File: config.mk
export PLATFORM = asap7
export DESIGN_NAME = muxn_stream
export DESIGN_NICKNAME = d
export VERILOG_FILES = /design/src/rtl/muxn_pkg.sv /design/src/rtl/rr_arbiter.sv /design/src/rtl/muxn_stream.sv
export SDC_FILE = /design/constraint.sdc
export NUM_CORES = 1
export LEC_CHECK = 0
export ABC_AREA = 1
export ABC_CLOCK_PERIOD_IN_PS = 450
export BUFFER_PORTS_ARGS = -buffer_cell BUFx2_ASAP7_75t_R
export CAP_MARGIN = 40
export CELL_PAD_IN_SITES_DETAIL_PLACEMENT = 1
export CELL_PAD_IN_SITES_GLOBAL_PLACEMENT = 2
export CORE_AREA = 1.2 1.2 10.7 10.9
export CORNER = TC
export CTS_CLUSTER_DIAMETER = 25
export DETAILED_ROUTE_END_ITERATION = 8
export DIE_AREA = 0 0 11.9 12.1
export GPL_TIMING_DRIVEN = 1
export PLACE_DENSITY_LB_ADDON = 0.1
export SETUP_SLACK_MARGIN = 2.0
export SYNTH_ARGS = -nofsm -noshare
export SYNTH_HDL_FRONTEND = slang
export SYNTH_SLANG_ARGS = --single-unit
File: constraint.sdc
# times in ps, capacitances in fF
create_clock -name clk -period 450 [get_ports clk]
set_input_delay 22.5 -clock clk [delete_from_list [all_inputs] [get_ports clk]]
set_output_delay 22.5 -clock clk [all_outputs]
set_load 2 [all_outputs]
File: src/rtl/muxn_pkg.sv
// Shared definitions for the N-channel stream multiplexer: mode encodings
// and a one-hot to binary index helper.
package muxn_pkg;

    localparam logic MODE_FIXED = 1'b0;
    localparam logic MODE_RR    = 1'b1;

    // Supports up to 16 channels; callers zero-extend narrower one-hot vectors.
    function automatic int unsigned onehot_to_idx(input logic [15:0] oh);
        int unsigned idx;
        idx = 0;
        for (int unsigned i = 0; i < 16; i++) begin
            if (oh[i]) idx = idx | i;
        end
        return idx;
    endfunction

endpackage

File: src/rtl/rr_arbiter.sv
// Combinational round-robin arbiter: the first requester at or after ptr,
// wrapping past NCH-1 back to 0, receives the one-hot grant.
module rr_arbiter
    import muxn_pkg::*;
#(
    parameter int NCH = 4,
    localparam int SELW = $clog2(NCH)
) (
    input  logic [NCH-1:0]  req,
    input  logic [SELW-1:0] ptr,
    output logic [NCH-1:0]  grant,
    output logic [SELW-1:0] grant_idx,
    output logic            any_grant
);

    always_comb begin
        int unsigned idx;
        logic        found;
        grant = '0;
        found = 1'b0;
        for (int unsigned k = 0; k < NCH; k++) begin
            idx = (int'(ptr) + k) % NCH;
            if (!found && req[idx]) begin
                grant[idx] = 1'b1;
                found      = 1'b1;
            end
        end
    end

    assign grant_idx = SELW'(onehot_to_idx(16'(grant)));
    assign any_grant = |grant;

endmodule

File: src/rtl/muxn_stream.sv
// N-channel valid/ready stream multiplexer with fixed-select or round-robin
// arbitration feeding a single registered output stage.
module muxn_stream
    import muxn_pkg::*;
#(
    parameter int WIDTH = 8,
    parameter int NCH = 4,
    localparam int SELW = $clog2(NCH)
) (
    input  logic                 clk,
    input  logic                 reset,
    input  logic                 mode,
    input  logic [SELW-1:0]      sel,
    input  logic [NCH-1:0]       in_valid,
    input  logic [NCH*WIDTH-1:0] in_data,
    output logic [NCH-1:0]       in_ready,
    output logic                 out_valid,
    output logic [WIDTH-1:0]     out_data,
    output logic [SELW-1:0]      out_chan,
    input  logic                 out_ready
);

    logic             out_valid_q, out_valid_d;
    logic [WIDTH-1:0] out_data_q, out_data_d;
    logic [SELW-1:0]  out_chan_q, out_chan_d;
    logic [SELW-1:0]  ptr_q, ptr_d;

    logic [NCH-1:0]   rr_grant;
    logic [SELW-1:0]  rr_idx;
    logic             rr_any;
    logic [NCH-1:0]   fix_grant;
    logic [NCH-1:0]   grant;
    logic [SELW-1:0]  gidx;
    logic             space;
    logic             accept;
    logic [WIDTH-1:0] chan_data [NCH];
    logic [WIDTH-1:0] sel_data;

    rr_arbiter #(.NCH(NCH)) u_arb (
        .req       (in_valid),
        .ptr       (ptr_q),
        .grant     (rr_grant),
        .grant_idx (rr_idx),
        .any_grant (rr_any)
    );

    always_comb begin
        fix_grant = '0;
        if (int'(sel) < NCH) fix_grant[sel] = in_valid[sel];
    end

    always_comb begin
        for (int unsigned i = 0; i < NCH; i++) chan_data[i] = in_data[i*WIDTH +: WIDTH];
    end

    assign grant    = (mode == MODE_RR) ? rr_grant : fix_grant;
    assign gidx     = (mode == MODE_RR) ? rr_idx : sel;
    assign space    = ~out_valid_q | out_ready;
    assign in_ready = reset ? '0 : (grant & {NCH{space}});
    assign accept   = |(in_valid & in_ready);

    always_comb begin
        sel_data = '0;
        if (int'(gidx) < NCH) sel_data = chan_data[gidx];
    end

    always_comb begin
        out_valid_d = out_valid_q;
        out_data_d  = out_data_q;
        out_chan_d  = out_chan_q;
        ptr_d       = ptr_q;
        if (accept) begin
            out_valid_d = 1'b1;
            out_data_d  = sel_data;
            out_chan_d  = gidx;
            if (mode == MODE_RR && rr_any) begin
                ptr_d = (int'(rr_idx) == NCH - 1) ? '0 : rr_idx + SELW'(1);
            end
        end else if (out_ready) begin
            out_valid_d = 1'b0;
        end
    end

    always_ff @(posedge clk or posedge reset) begin
        if (reset) begin
            out_valid_q <= 1'b0;
            out_data_q  <= '0;
            out_chan_q  <= '0;
            ptr_q       <= '0;
        end else begin
            out_valid_q <= out_valid_d;
            out_data_q  <= out_data_d;
            out_chan_q  <= out_chan_d;
            ptr_q       <= ptr_d;
        end
    end

    assign out_valid = out_valid_q;
    assign out_data  = out_data_q;
    assign out_chan  = out_chan_q;

endmodule

Yosys cells after proc, flatten, opt, wreduce, memory -nomap -nowiden
Cells that the tools add are included.
Word-level totals
  bits of input ports: 42
  word-level logic and storage cells: 84
  output and inout bits: 15
  register bits: 13
Operators by class
  bitwise operators: 9
  multiplexer cells: 39
  equality and inequality tests: 1
  magnitude comparators: 11
  add/subtract/negate cells: 4
  reductions and logical operators: 16
Operator list (count)
  2-to-1 mux 4 bit: 6
  binary-select mux 8 bit (select 2 bit): 1
  2-to-1 mux 1 bit: 16
  2-to-1 mux 8 bit: 2
  less-than comparator 2 x 3 -> 1 bit (second input constant): 5
  AND 4 bit: 3
  OR 4 bit: 3
  binary-select mux 1 bit (select 2 bit): 5
  demux 1 bit (select 2 bit): 5
  greater-or-equal comparator 2 x 1 -> 1 bit (second input constant): 5
  logical AND 1 bit: 9
  2-to-1 mux 2 bit: 4
  OR reduction 4 bit: 2
  adder 2 x 1 -> 2 bit (second input constant): 2
  adder 2 bit (second input constant): 2
  greater-or-equal comparator 3 bit (second input constant): 1
  zero test 1 bit: 3
  inverter 2 -> 3 bit: 1
  == test 2 x 1 -> 1 bit (second input constant): 1
  AND reduction 2 bit: 1
  nonzero test 2 bit: 1
  inverter 1 bit: 1
  OR 1 bit: 1

Depth between registers and ports, before layout
Gate-level depths: netlist of the first run.
  word-level depth: 20
  gate-level depth with buffers: 17
  depth with buffers taken out: 15

Modules after synthesis
A second synthesis of the first run with hierarchy kept.
Unflattened totals
  cells, all modules: 242
  area total of the unflattened synthesis: 29.233 µm²
By module, submodules not included
  muxn_stream: cells an instance 182, instances 1, area each 21.491 µm², seq. area each 4.928 µm²
  rr_arbiter: cells an instance 60, instances 1, area each 7.742 µm², seq. area each 0.000 µm²

Least setup slack after synthesis of the first run
OpenSTA, ideal clock, no wires.
  kind: flip-flop to flip-flop
  from: register ptr_q[0]
  to: register out_data_q[7], in the netlist out_data[7]
  cell stages (with the launch flop): 16
  slack: 19.1 ps
  path buffers: 2
  arrival: 410.3 ps
  setup time: 20.6 ps
  period minus slack after synthesis: 430.9 ps
  required time: 429.4 ps
  path through: DFFASRHQNx1 > BUFx12f > INVx4 > NOR2x1 > OAI22x1 > NOR2x2 > NAND3x1 > NAND2x1 > NOR2x2 > AOI21x1 > NOR2x2 > BUFx12f > NAND2x1 > AOI21x1 > NOR2x2 > NAND2x2
Between the ends
  word-level cells in the longest chain between the ends: 20
  elaborated cells on any way between the ends: 60
  those cells by class: add/sub (3); order compare (8); mux (32); bitwise (6); reduce/logical (11)
Ends and longest elaborated chain
  start, declared: line muxn_stream.sv:26  | logic [SELW-1:0] ptr_q, ptr_d;
  start signal, assigned: line muxn_stream.sv:94  | ptr_q <= ptr_d;
  parallel branches: the longest is 11 deep, another holds less-than comparator 2 x 3 -> 1 bit
  2-to-1 mux 4 bit *: line rr_arbiter.sv:23  | if (!found && req[idx]) begin
  2-to-1 mux 1 bit: line muxn_pkg.sv:13  | if (oh[i]) idx = idx | i;
  2-to-1 mux 2 bit (2 in series): line muxn_pkg.sv:13
  2-to-1 mux 2 bit: line muxn_stream.sv:57  | assign gidx = (mode == MODE_RR) ? rr_idx : sel;
  inverter 2 -> 3 bit (not written as such): line muxn_stream.sv:64  | if (int'(gidx) < NCH) sel_data = chan_data[gidx];
  binary-select mux 8 bit (select 2 bit): line muxn_stream.sv:64
  2-to-1 mux 8 bit (not written as such) (2 in series): line muxn_stream.sv:64
  end signal, assigned: line muxn_stream.sv:92  | out_data_q <= out_data_d;
  end, declared: line muxn_stream.sv:24  | logic [WIDTH-1:0] out_data_q, out_data_d;
Every way passes the cells marked *. The select of a mux whose other input is x is not followed.
A chain may end at the register's enable or synchronous reset.

Worst setup path after layout of the first run
Ends and elaborated chain as after synthesis.

==> flow_metrics.env, run 1 <==
export IMPL_setup_viol=0
export IMPL_fin_crit_sh_pct=96.1
export IMPL_drtAntennaViolNets=0
export IMPL_io_pins=57
export IMPL_clk_insertion_delay_late_ps=45
export IMPL_use_m4_pct=1.93
export IMPL_cp_required_ps=478
export IMPL_cap_viol_max_count=0
export IMPL_finClkSkew_ps=4.27
export IMPL_r2r_end="out_data[7]"
export IMPL_yosysWarnings=1
export IMPL_route_detailed_drc=0
export IMPL_gr_usage_m3_pct=10.9
export IMPL_power_mw=0.511
export IMPL_final_net_count=362
export IMPL_path_max_fanout=21
export IMPL_ys_types=27
export IMPL_min_period_ps=433
export IMPL_cts_root_buf="BUFx2"
export IMPL_dieHeight_um=12.1
export IMPL_place_area_sq_um=34.8
export IMPL_post_place_cells=382
export IMPL_maxSlewViolCount=0
export IMPL_synth_cells=244
export IMPL_status="completed"
export IMPL_syn_to_final_growth_pct=24.2
export IMPL_syn_area_per_cell_sq_um=0.117
export IMPL_drt_iter0_markers=37
export IMPL_worstHoldPathCells=3
export IMPL_swShare_pct=57.0
export IMPL_crit_end="out_data[7]"
export IMPL_num_vias=2181
export IMPL_max_stage_delay_ps=65
export IMPL_path_buf_inv=4
export IMPL_ir_worst_vdd_mv=3.09
export IMPL_vias_per_cell=5.61
export IMPL_tightestPinTransition_ps=123
export IMPL_core_sq_um=89.3
export IMPL_hold_class="input pin to register"
export IMPL_path_cells="BUFx10, XOR2x1, OAI21x1, NAND2x1, NOR2x2, NAND2x1, OAI21x1, NOR2x1, INVx2, OAI21x1, INVx3, NOR2x1, NAND2x1, BUFx4f, NAND2x1, NAND2x2"
export IMPL_power_frac_clock_pct=4.4
export IMPL_grt_pass1_wl_mm=1.11
export IMPL_rsz0062_at_grt="yes"
export IMPL_portBuffers=56
export IMPL_power_frac_seq_pct=14.4
export IMPL_start_kind="register"
export IMPL_instances_no_fill=389
export IMPL_critPathKind="register to register"
export IMPL_groute_usage_overall_pct=6.03
export IMPL_register_area_sq_um=4.93
export IMPL_wl_per_cell_um=1.73
export IMPL_cts_made_buffers=3
export IMPL_start_util_pct=32.0
export IMPL_hold_buffers=0
export IMPL_multi_input_area_sq_um=20.4
export IMPL_tns_ps=0
export IMPL_p_int_mw=0.220
export IMPL_drive_gt1_share_pct=33.9
export IMPL_ys_ff_latch=13
export IMPL_endpoint_kind="register"
export IMPL_clk_pin_slew_worst_paths_ps=31
export IMPL_routed_wl_um=674
export IMPL_die_x_um=11.9
export IMPL_numClockSinks=13
export IMPL_relSlewSlack_pct=61.7
export IMPL_whs_ps=1.11
export IMPL_r2r_slack_ps=17
export IMPL_fill_cells=614
export IMPL_synthesis_area_sq_um=28.5
export IMPL_cp_common_cell="NAND2x1"
export IMPL_grtUsagem2_pct=14.4
export IMPL_power_switching_mw=0.291
export IMPL_cts_max_level=1
export IMPL_leakage_nw=24.0
export IMPL_grt_busiest_layer="M2"
export IMPL_n_antenna_cell=0
export IMPL_fmax_mhz=2310
export IMPL_grt_pass1_vias=2314
export IMPL_worstPathArrival_ps=460
export IMPL_fin_area_sq_um=35.4
export IMPL_cp_slowest_cell="DFFASRHQNx1"
export IMPL_firstDrtPassIters=2
export IMPL_cp_depth=16
export IMPL_dp_hpwl_um=575
export IMPL_hold_viol_final=0
export IMPL_crit_start="ptr_q[0]"
export IMPL_p_per_area_nw_per_um2=14400
export IMPL_rows=35
export IMPL_die_area_sq_um=144
export IMPL_grt_ovfl_total=0
export IMPL_crit_family="simple AND/OR/NAND/NOR gates"
export IMPL_yosysSeqAreaShare_pct=17.3
export IMPL_gp_congestion=0.527
export IMPL_reg2reg_from="ptr_q[0]"
export IMPL_cts_max_path_buffers=2
export IMPL_cts_tree="built"
export IMPL_rr_worst_depth=16
export IMPL_comb_power_share_pct=81.1
export IMPL_grt_max_degree=22
[timing repair]
action	CTS	global route
pin swaps	0	2
gates resized for setup	0	3
setup endpoints to repair	1	9
setup buffers	1	2
cloned	0	0
[Yosys cell counts]
library cell  number  area share [%]
INVx2              2            0.41
NAND3x1            8             4.5
AO21x1             8             2.5
BUFx6f             2             1.0
XNOR2x2            1            0.56
NAND2x1           37              11
BUFx12f            3             2.8
NOR2x2            10             5.1
AND3x1             4             1.2
BUFx3              2            0.61
OR2x2              2            0.61
XOR2x1             1            0.61
TIEHIx1            1            0.15
NOR3x1             7             3.9
OAI21x1           32              13
AOI21x1           26              11
INVx4              1            0.31
INVx3              1            0.26
INVx1             33             5.1
OAI22x1            1            0.51
NAND2x2           12             6.1
AOI211x1           1            0.61
OR3x1              1            0.31
NOR2x1            27             8.3
AND2x2             5             1.5
DFFASRHQNx1       13              17
BUFx2              3            0.77
[metal layers]
layer	wire length [um]	part of all wire, %
M2	295	44
M3	293	43
M4	44	6.5
M5	40	5.9
M6	0	0
M7	0	0
[worst register-to-register path, delay by kind of cell (launching register included)]
kind            cells  stage delay (ps)
buf+inv             4               96
compound gates      3               49
flops               1               65
simple gates        8              157
xor+xnor            1               48
[stage by stage]
step,setup WS (ps),util (%)
final,17.5,39.7
after detailed placement,8.00,39.0
after global placement,13.6,39.0
after global routing,-0.924,39.7
after floorplan,19.1,-
after CTS,11.8,39.4
[registers in the layout, summed over array words and instances (netlist names)]
register	flops
out_data	8
out_chan	2
ptr_q	2
out_valid	1
[power groups by stage]
stage	combinational [mW]	clock (mW)	sequential [mW]
finish	0.414	0.0226	0.0738
global route	0.441	0.0245	0.0754
global placement	0.412	0	0.0757
CTS	0.414	0.0233	0.0742
detailed placement	0.412	0	0.0753
floorplan	0.360	0	0.0731
[final cells by class]
class	count	share of cell area (%)
multi-input combinational	183	57.5
timing repair buffer	69	15.5
sequential	13	13.9
tap	70	5.76
inverter	37	4.94
tie	13	1.60
clock buffer	4	0.823
[logic make-up (layout without fill, tap and decap cells)]
group,Yosys count,count (layout),share of synthesized area (%)
AOI/OAI and AO/OA,68,68,27.3
xor gates and xnor gates,2,2,1.17
other,1,13,0.153
and+or+nand+nor,113,113,43.0
DFF,13,13,17.3
buffers and inverters,47,110,11.2
[layout by cell type (no fill, tap or decap), drive strengths merged]
master / instances
INV: 37
OR3: 1
XNOR2: 1
BUF: 73
TIEHI: 13
OAI22: 1
AOI211: 1
OR2: 2
NAND3: 8
AND3: 4
NAND2: 49
AOI21: 26
XOR2: 1
AO21: 8
AND2: 5
NOR2: 37
NOR3: 7
DFFASRHQN: 13
OAI21: 32
[worst min-delay path by stage]
stage	from	to
after global routing	out_ready	out_valid
after CTS	out_ready	out_valid
final	out_ready	out_valid
after floorplan	reset	out_chan[0]
after global placement	out_ready	out_valid
after detailed placement	out_ready	out_valid
No activity file was read; power rests on OpenSTA's default activity.
==> run 2, diff against run 1 <==
- ABC_CLOCK_PERIOD_IN_PS: 450 -> 410
- clock period: 450 -> 410 ps (I/O delays scaled with it)
==> run 2 against run 1 <==
  * First-iteration DRC count shrank 22%
  * Worst setup slack worse by 15 ps
  * Die area is the same
  * Flip-flop and latch count unchanged
  * Critical path depth is 1 lower
  * Clock power grew 4%
  * Final area grew 7.9%
==> flow_metrics.env, run 2 (synthesis results as in run 1) <==
export IMPL_numClockSinks=13
export IMPL_post_place_cells=389
export IMPL_num_vias=2265
export IMPL_drt_iter0_markers=29
export IMPL_path_max_fanout=8
export IMPL_critPathKind="register to register"
export IMPL_min_period_ps=408
export IMPL_final_net_count=384
export IMPL_start_util_pct=32.0
export IMPL_start_kind="register"
export IMPL_whs_ps=2.36
export IMPL_status="completed"
export IMPL_clk_insertion_delay_late_ps=43
export IMPL_endpoint_kind="register"
export IMPL_fmax_mhz=2450
export IMPL_most_common_layout_cells="61 x BUFx2, 35 x NAND2x1, 32 x OAI21x1"
export IMPL_groute_usage_overall_pct=6.12
export IMPL_p_per_area_nw_per_um2=16900
export IMPL_drive_gt1_share_pct=40.5
export IMPL_fill_cells=640
export IMPL_cp_common_cell="OAI21x1"
export IMPL_finClkSkew_ps=3.49
export IMPL_worstPathArrival_ps=438
export IMPL_tightestPinTransition_ps=123
export IMPL_dp_hpwl_um=582
export IMPL_cts_root_buf="BUFx2"
export IMPL_cp_slowest_cell="DFFASRHQNx1"
export IMPL_routed_wl_um=733
export IMPL_fin_crit_sh_pct=99.5
export IMPL_pre_cts_slack_ps=-3.87
export IMPL_n_antenna_cell=0
export IMPL_leakage_nw=27.7
export IMPL_final_common_cell="BUFx2"
export IMPL_io_pins=57
export IMPL_hold_class="input pin to asynchronous set/reset pin"
export IMPL_grt_max_degree=19
export IMPL_grt_pass1_wl_mm=1.13
export IMPL_gp_congestion=0.551
export IMPL_rr_worst_depth=15
export IMPL_instances_no_fill=411
export IMPL_power_mw=0.645
export IMPL_register_area_sq_um=4.93
export IMPL_crit_end="out_data[7]"
export IMPL_die_area_sq_um=144
export IMPL_cts_max_level=1
export IMPL_max_stage_delay_ps=70
export IMPL_hold_viol_final=0
export IMPL_setup_viol=0
export IMPL_rows=35
export IMPL_crit_start="ptr_q[0]"
export IMPL_relSlewSlack_pct=61.5
export IMPL_cap_viol_max_count=0
export IMPL_multi_input_area_sq_um=21.0
export IMPL_largest_reg_flops=8
export IMPL_wl_per_cell_um=1.78
export IMPL_drtAntennaViolNets=0
export IMPL_portBuffers=56
export IMPL_dieHeight_um=12.1
export IMPL_grt_pass1_vias=2333
export IMPL_cts_made_buffers=3
export IMPL_ir_worst_vdd_mv=3.46
export IMPL_path_cells="BUFx6f, XNOR2x2, OAI21x1, NAND2x1, NOR2x2, BUFx6f, NAND2x2, AO21x1, NAND2x1, OAI21x1, OAI21x1, BUFx3, NOR3x1, NOR2x2, NAND2x2"
export IMPL_grt_ovfl_total=0
export IMPL_rsz0062_at_grt="yes"
export IMPL_die_x_um=11.9
export IMPL_firstDrtPassIters=4
export IMPL_r2r_end="out_data[7]"
export IMPL_setup_ws_ps=2.14
export IMPL_cts_tree="built"
export IMPL_reg2reg_from="ptr_q[0]"
export IMPL_cp_required_ps=440
export IMPL_vias_per_cell=5.51
export IMPL_core_sq_um=89.3
export IMPL_r2r_slack_ps=2
export IMPL_syn_to_final_growth_pct=34.0
export IMPL_maxSlewViolCount=0
export IMPL_cts_max_path_buffers=2
export IMPL_route_detailed_drc=0
export IMPL_clk_pin_slew_worst_paths_ps=28
==> run 2: cell count changes in the layout (fill, tap and decap cells not counted), moves of 2 or more <==
cell,before,now
NAND2x1,37,35
NAND2x2,12,14
INVx1,32,30
BUFx6f,2,6
NAND3x2,0,3
NAND3x1,8,5
BUFx3,9,26
==> run 2: cell type report <==
type | count | share of cell area [%]
timing repair buffer | 91 | 20.1
clock buffer | 4 | 0.762
multi-input combinational | 183 | 54.8
inverter | 37 | 4.65
tie | 13 | 1.49
tap | 70 | 5.34
sequential | 13 | 12.9
==> run 2: what timing repair did <==
action / in CTS / in global routing
cloned: 0 / 2
gates resized for setup: 1 / 15
hold endpoints to repair: 1 / 0
hold buffers: 1 / 0
pin swaps: 0 / 6
endpoints found under the setup margin: 8 / 15
setup buffers: 4 / 11
==> run 2: metrics by stage <==
| stage | area (sq um) | util [%] | TNS (ps) |
|---|---|---|---|
| global placement | 35.5 | 39.8 | 0 |
| detailed placement | 35.5 | 39.8 | -14.5 |
| global route | 38.2 | 42.8 | -149 |
| CTS | 36.2 | 40.6 | 0 |
| floorplan | 29.1 | - | -85.8 |
| finish | 38.2 | 42.8 | 0 |
==> run 2: metal layers <==
layer	wire length, um	GRT usage [%]
M2	320	15.3
M3	332	10.7
M4	44	2.12
M5	35	1.97
M6	0	0
M7	0	0
==> run 2: worst min path at each step <==
| stage | from | endpoint | slack (ps) | cells past startpoint |
|---|---|---|---|---|
| 2_1_floorplan | reset | out_chan[0] | 26 | 1 |
| 3_3_place_gp | out_ready | out_valid | 51 | 3 |
| 3_5_place_dp | out_ready | out_valid | 51 | 3 |
| 4_1_cts | reset | out_chan[0] | 4 | 2 |
| 5_1_grt | reset | out_chan[0] | 5 | 2 |
| 6_report | reset | out_chan[0] | 2 | 2 |
==> run 2: power by group <==
| part | switching [mW] | leakage (nW) | total, mW | internal (mW) |
|---|---|---|---|---|
| clock | 0.0137 | 0.273 | 0.0236 | 0.00993 |
| combinational | 0.322 | 25.1 | 0.542 | 0.220 |
| sequential | 0.0137 | 2.26 | 0.0794 | 0.0657 |
| total | 0.350 | 27.7 | 0.645 | 0.296 |
==> run 2: critical path: cells and delay by family (launching register included) <==
family,cells,cell delay [ps]
flip-flops,1,70
AO/OA/AOI/OAI,4,77
XOR/XNOR,1,34
AND/OR/NAND/NOR,7,118
buffers and inverters,3,89
==> run 3, diff against run 2 <==
- ABC_AREA: 1 -> unset
- CORE_AREA: 1.2 1.2 10.7 10.9 -> 1.2 1.2 9.6 9.8
- DIE_AREA: 0 0 11.9 12.1 -> 0 0 10.8 11
==> run 3 against run 2 <==
  * Sequential share of layout area is 5.5 points higher
  * Largest cell class unchanged
  * Critical endpoint is now out_chan[0]
  * Non-clock buffer count fell by 33
  * Worst setup slack better by 23 ps
  * Die area shrank 17%
==> flow_metrics.env, run 3 <==
export IMPL_start_util_pct=30.0
export IMPL_place_area_sq_um=26.3
export IMPL_post_place_cells=294
export IMPL_cts_root_buf="BUFx2"
export IMPL_cp_required_ps=435
export IMPL_syn_to_final_growth_pct=28.4
export IMPL_path_cells="INVx2, OR5x1, OA211x2, OA211x2, NAND2x1, BUFx3, OA21x2"
export IMPL_vias_per_cell=6.14
export IMPL_clk_insertion_delay_late_ps=43
export IMPL_max_stage_delay_ps=100
export IMPL_drive_gt1_share_pct=49.6
export IMPL_synth_most_common_cell="AND2x2"
export IMPL_numClockSinks=13
export IMPL_clk_pin_slew_worst_paths_ps=27
export IMPL_ir_worst_vdd_mv=1.85
export IMPL_n_antenna_cell=0
export IMPL_setup_viol=0
export IMPL_path_buf_inv=2
export IMPL_cts_max_level=1
export IMPL_fin_crit_sh_pct=93.8
export IMPL_hold_buffers=0
export IMPL_die_x_um=10.8
export IMPL_async_flop_share_pct=100
export IMPL_core_sq_um=69.6
export IMPL_rows=31
export IMPL_path_max_fanout=14
export IMPL_synth_top_area_share_pct=23.6
export IMPL_dp_hpwl_um=476
export IMPL_groute_usage_overall_pct=5.91
export IMPL_largest_reg_flops=8
export IMPL_crit_family="compound AO/OA/AOI/OAI gates"
export IMPL_relSlewSlack_pct=64.9
export IMPL_status="completed"
export IMPL_dieHeight_um=11
export IMPL_critPathKind="register to register"
export IMPL_ys_ff_latch=13
export IMPL_ys_types=31
export IMPL_firstDrtPassIters=2
export IMPL_hold_class="input pin to asynchronous set/reset pin"
export IMPL_hold_viol_final=0
export IMPL_tns_ps=0
export IMPL_finClkSkew_ps=4.71
export IMPL_rr_worst_depth=7
export IMPL_most_common_layout_cells="59 x BUFx2, 29 x AND2x2, 23 x INVx1"
export IMPL_cp_slowest_cell="DFFASRHQNx1"
export IMPL_drt_iter0_markers=17
export IMPL_portBuffers=56
export IMPL_yosysSeqAreaShare_pct=23.6
export IMPL_grt_pass1_vias=1856
export IMPL_cap_viol_max_count=0
export IMPL_drtAntennaViolNets=0
export IMPL_wl_per_cell_um=1.95
export IMPL_fmax_mhz=2600
export IMPL_cts_max_path_buffers=2
export IMPL_fill_cells=474
export IMPL_grt_pass1_wl_um=890
export IMPL_synthTopCellsByCount="29 x AND2x2, 23 x INVx1, 16 x OR3x1"
export IMPL_syn_area_per_cell_sq_um=0.121
export IMPL_io_pins=57
export IMPL_min_period_ps=384
export IMPL_instances_no_fill=298
export IMPL_ctsResizeCount=0
export IMPL_grt_ovfl_total=0
export IMPL_routed_wl_um=582
export IMPL_tightestPinTransition_ps=112
export IMPL_synthesis_area_sq_um=20.8
export IMPL_die_area_sq_um=119
export IMPL_leakage_nw=18.1
export IMPL_start_kind="register"
export IMPL_num_vias=1829
export IMPL_cts_made_buffers=3
export IMPL_final_net_count=279
export IMPL_yosysWarnings=1
export IMPL_fin_area_sq_um=26.8
export IMPL_reg2reg_from="ptr_q[1]"
export IMPL_maxSlewViolCount=0
export IMPL_cts_tree="built"
export IMPL_final_common_cell="BUFx2"
export IMPL_synthTopCellsByArea="DFFASRHQNx1 24%, AND2x2 12%, AO31x2 10%"
export IMPL_endpoint_kind="register"
export IMPL_grt_max_degree=18
export IMPL_p_per_area_nw_per_um2=10600
export IMPL_r2r_end="out_chan[0]"
export IMPL_yosysTopAreaCell="DFFASRHQNx1"
export IMPL_worstPathArrival_ps=409
export IMPL_synth_cells=172
export IMPL_rsz0062_at_grt="no"
export IMPL_gp_congestion=0.529
export IMPL_postCtsSetupBuffers=0
export IMPL_r2r_slack_ps=26
export IMPL_cp_common_cell="OA211x2"
export IMPL_synthFlopType="DFFASRHQNx1"
export IMPL_route_detailed_drc=0
## run 3: changes by cell type after synthesis, moves of 8 or more
cell / change
OAI21x1: -29
NAND2x1: -27
AND2x2: +24
NOR2x1: -23
AOI21x1: -20
OR3x1: +15
NAND2x2: -12
INVx1: -10
NOR2x2: -10
AO31x2: +9
NAND3x1: -8
## run 3: per-stage QoR
step | hold slack (ps) | utilization (%) | total power, mW | setup WS [ps]
5_1_grt | 10.3 | 38.5 | 0.298 | 15.8
4_1_cts | 8.19 | 38.5 | 0.287 | 28.4
3_3_place_gp | 57.4 | 37.9 | 0.255 | 45.0
6_report | 6.75 | 38.5 | 0.284 | 25.6
3_5_place_dp | 58.1 | 37.9 | 0.257 | 35.9
2_1_floorplan | 26.1 | - | 0.224 | 92.9
## run 3: worst max path at each step
stage | cells past startpoint | from | slack (ps) | endpoint
2_1_floorplan | 8 | ptr_q[1] | 93 | out_data[2]
3_3_place_gp | 7 | ptr_q[1] | 45 | out_chan[0]
3_5_place_dp | 7 | ptr_q[1] | 36 | out_chan[0]
4_1_cts | 7 | ptr_q[1] | 28 | out_chan[0]
5_1_grt | 7 | ptr_q[1] | 16 | out_chan[0]
6_report | 7 | ptr_q[1] | 26 | out_chan[0]
## run 3: kinds of logic after synthesis
group | count (synthesis) | share of synthesized area [%]
other cells | 1 | 0.210
simple gates | 77 | 32.9
buf+inv | 34 | 10.3
flops | 13 | 23.6
compound gates | 47 | 32.9
## run 3: area by class of cell
cell class | count | area (sq um) | share of cell area (%)
Tap cell | 62 | 1.81 | 6.75
Tie cell | 13 | 0.569 | 2.12
Multi-Input combinational cell | 124 | 13.7 | 51.3
Clock buffer | 4 | 0.423 | 1.58
Inverter | 24 | 1.06 | 3.98
Timing Repair Buffer | 58 | 4.26 | 15.9
Sequential cell | 13 | 4.93 | 18.4
## run 3: routing by layer
metal  wire length, um  track usage, %  share of wire, %
M2                 235            13.4                40
M3                 266            11.6                46
M4                  53            1.64               9.1
M5                  28            2.12               4.8
M6                   0               0                 0
M7                   0               0                 0
## run 3: report_power, final
part	total [mW]	leakage, nW	internal, mW	switching, mW
combinational	0.174	15.3	0.0852	0.0892
clock	0.0305	0.512	0.0177	0.0129
sequential	0.0795	2.28	0.0633	0.0163
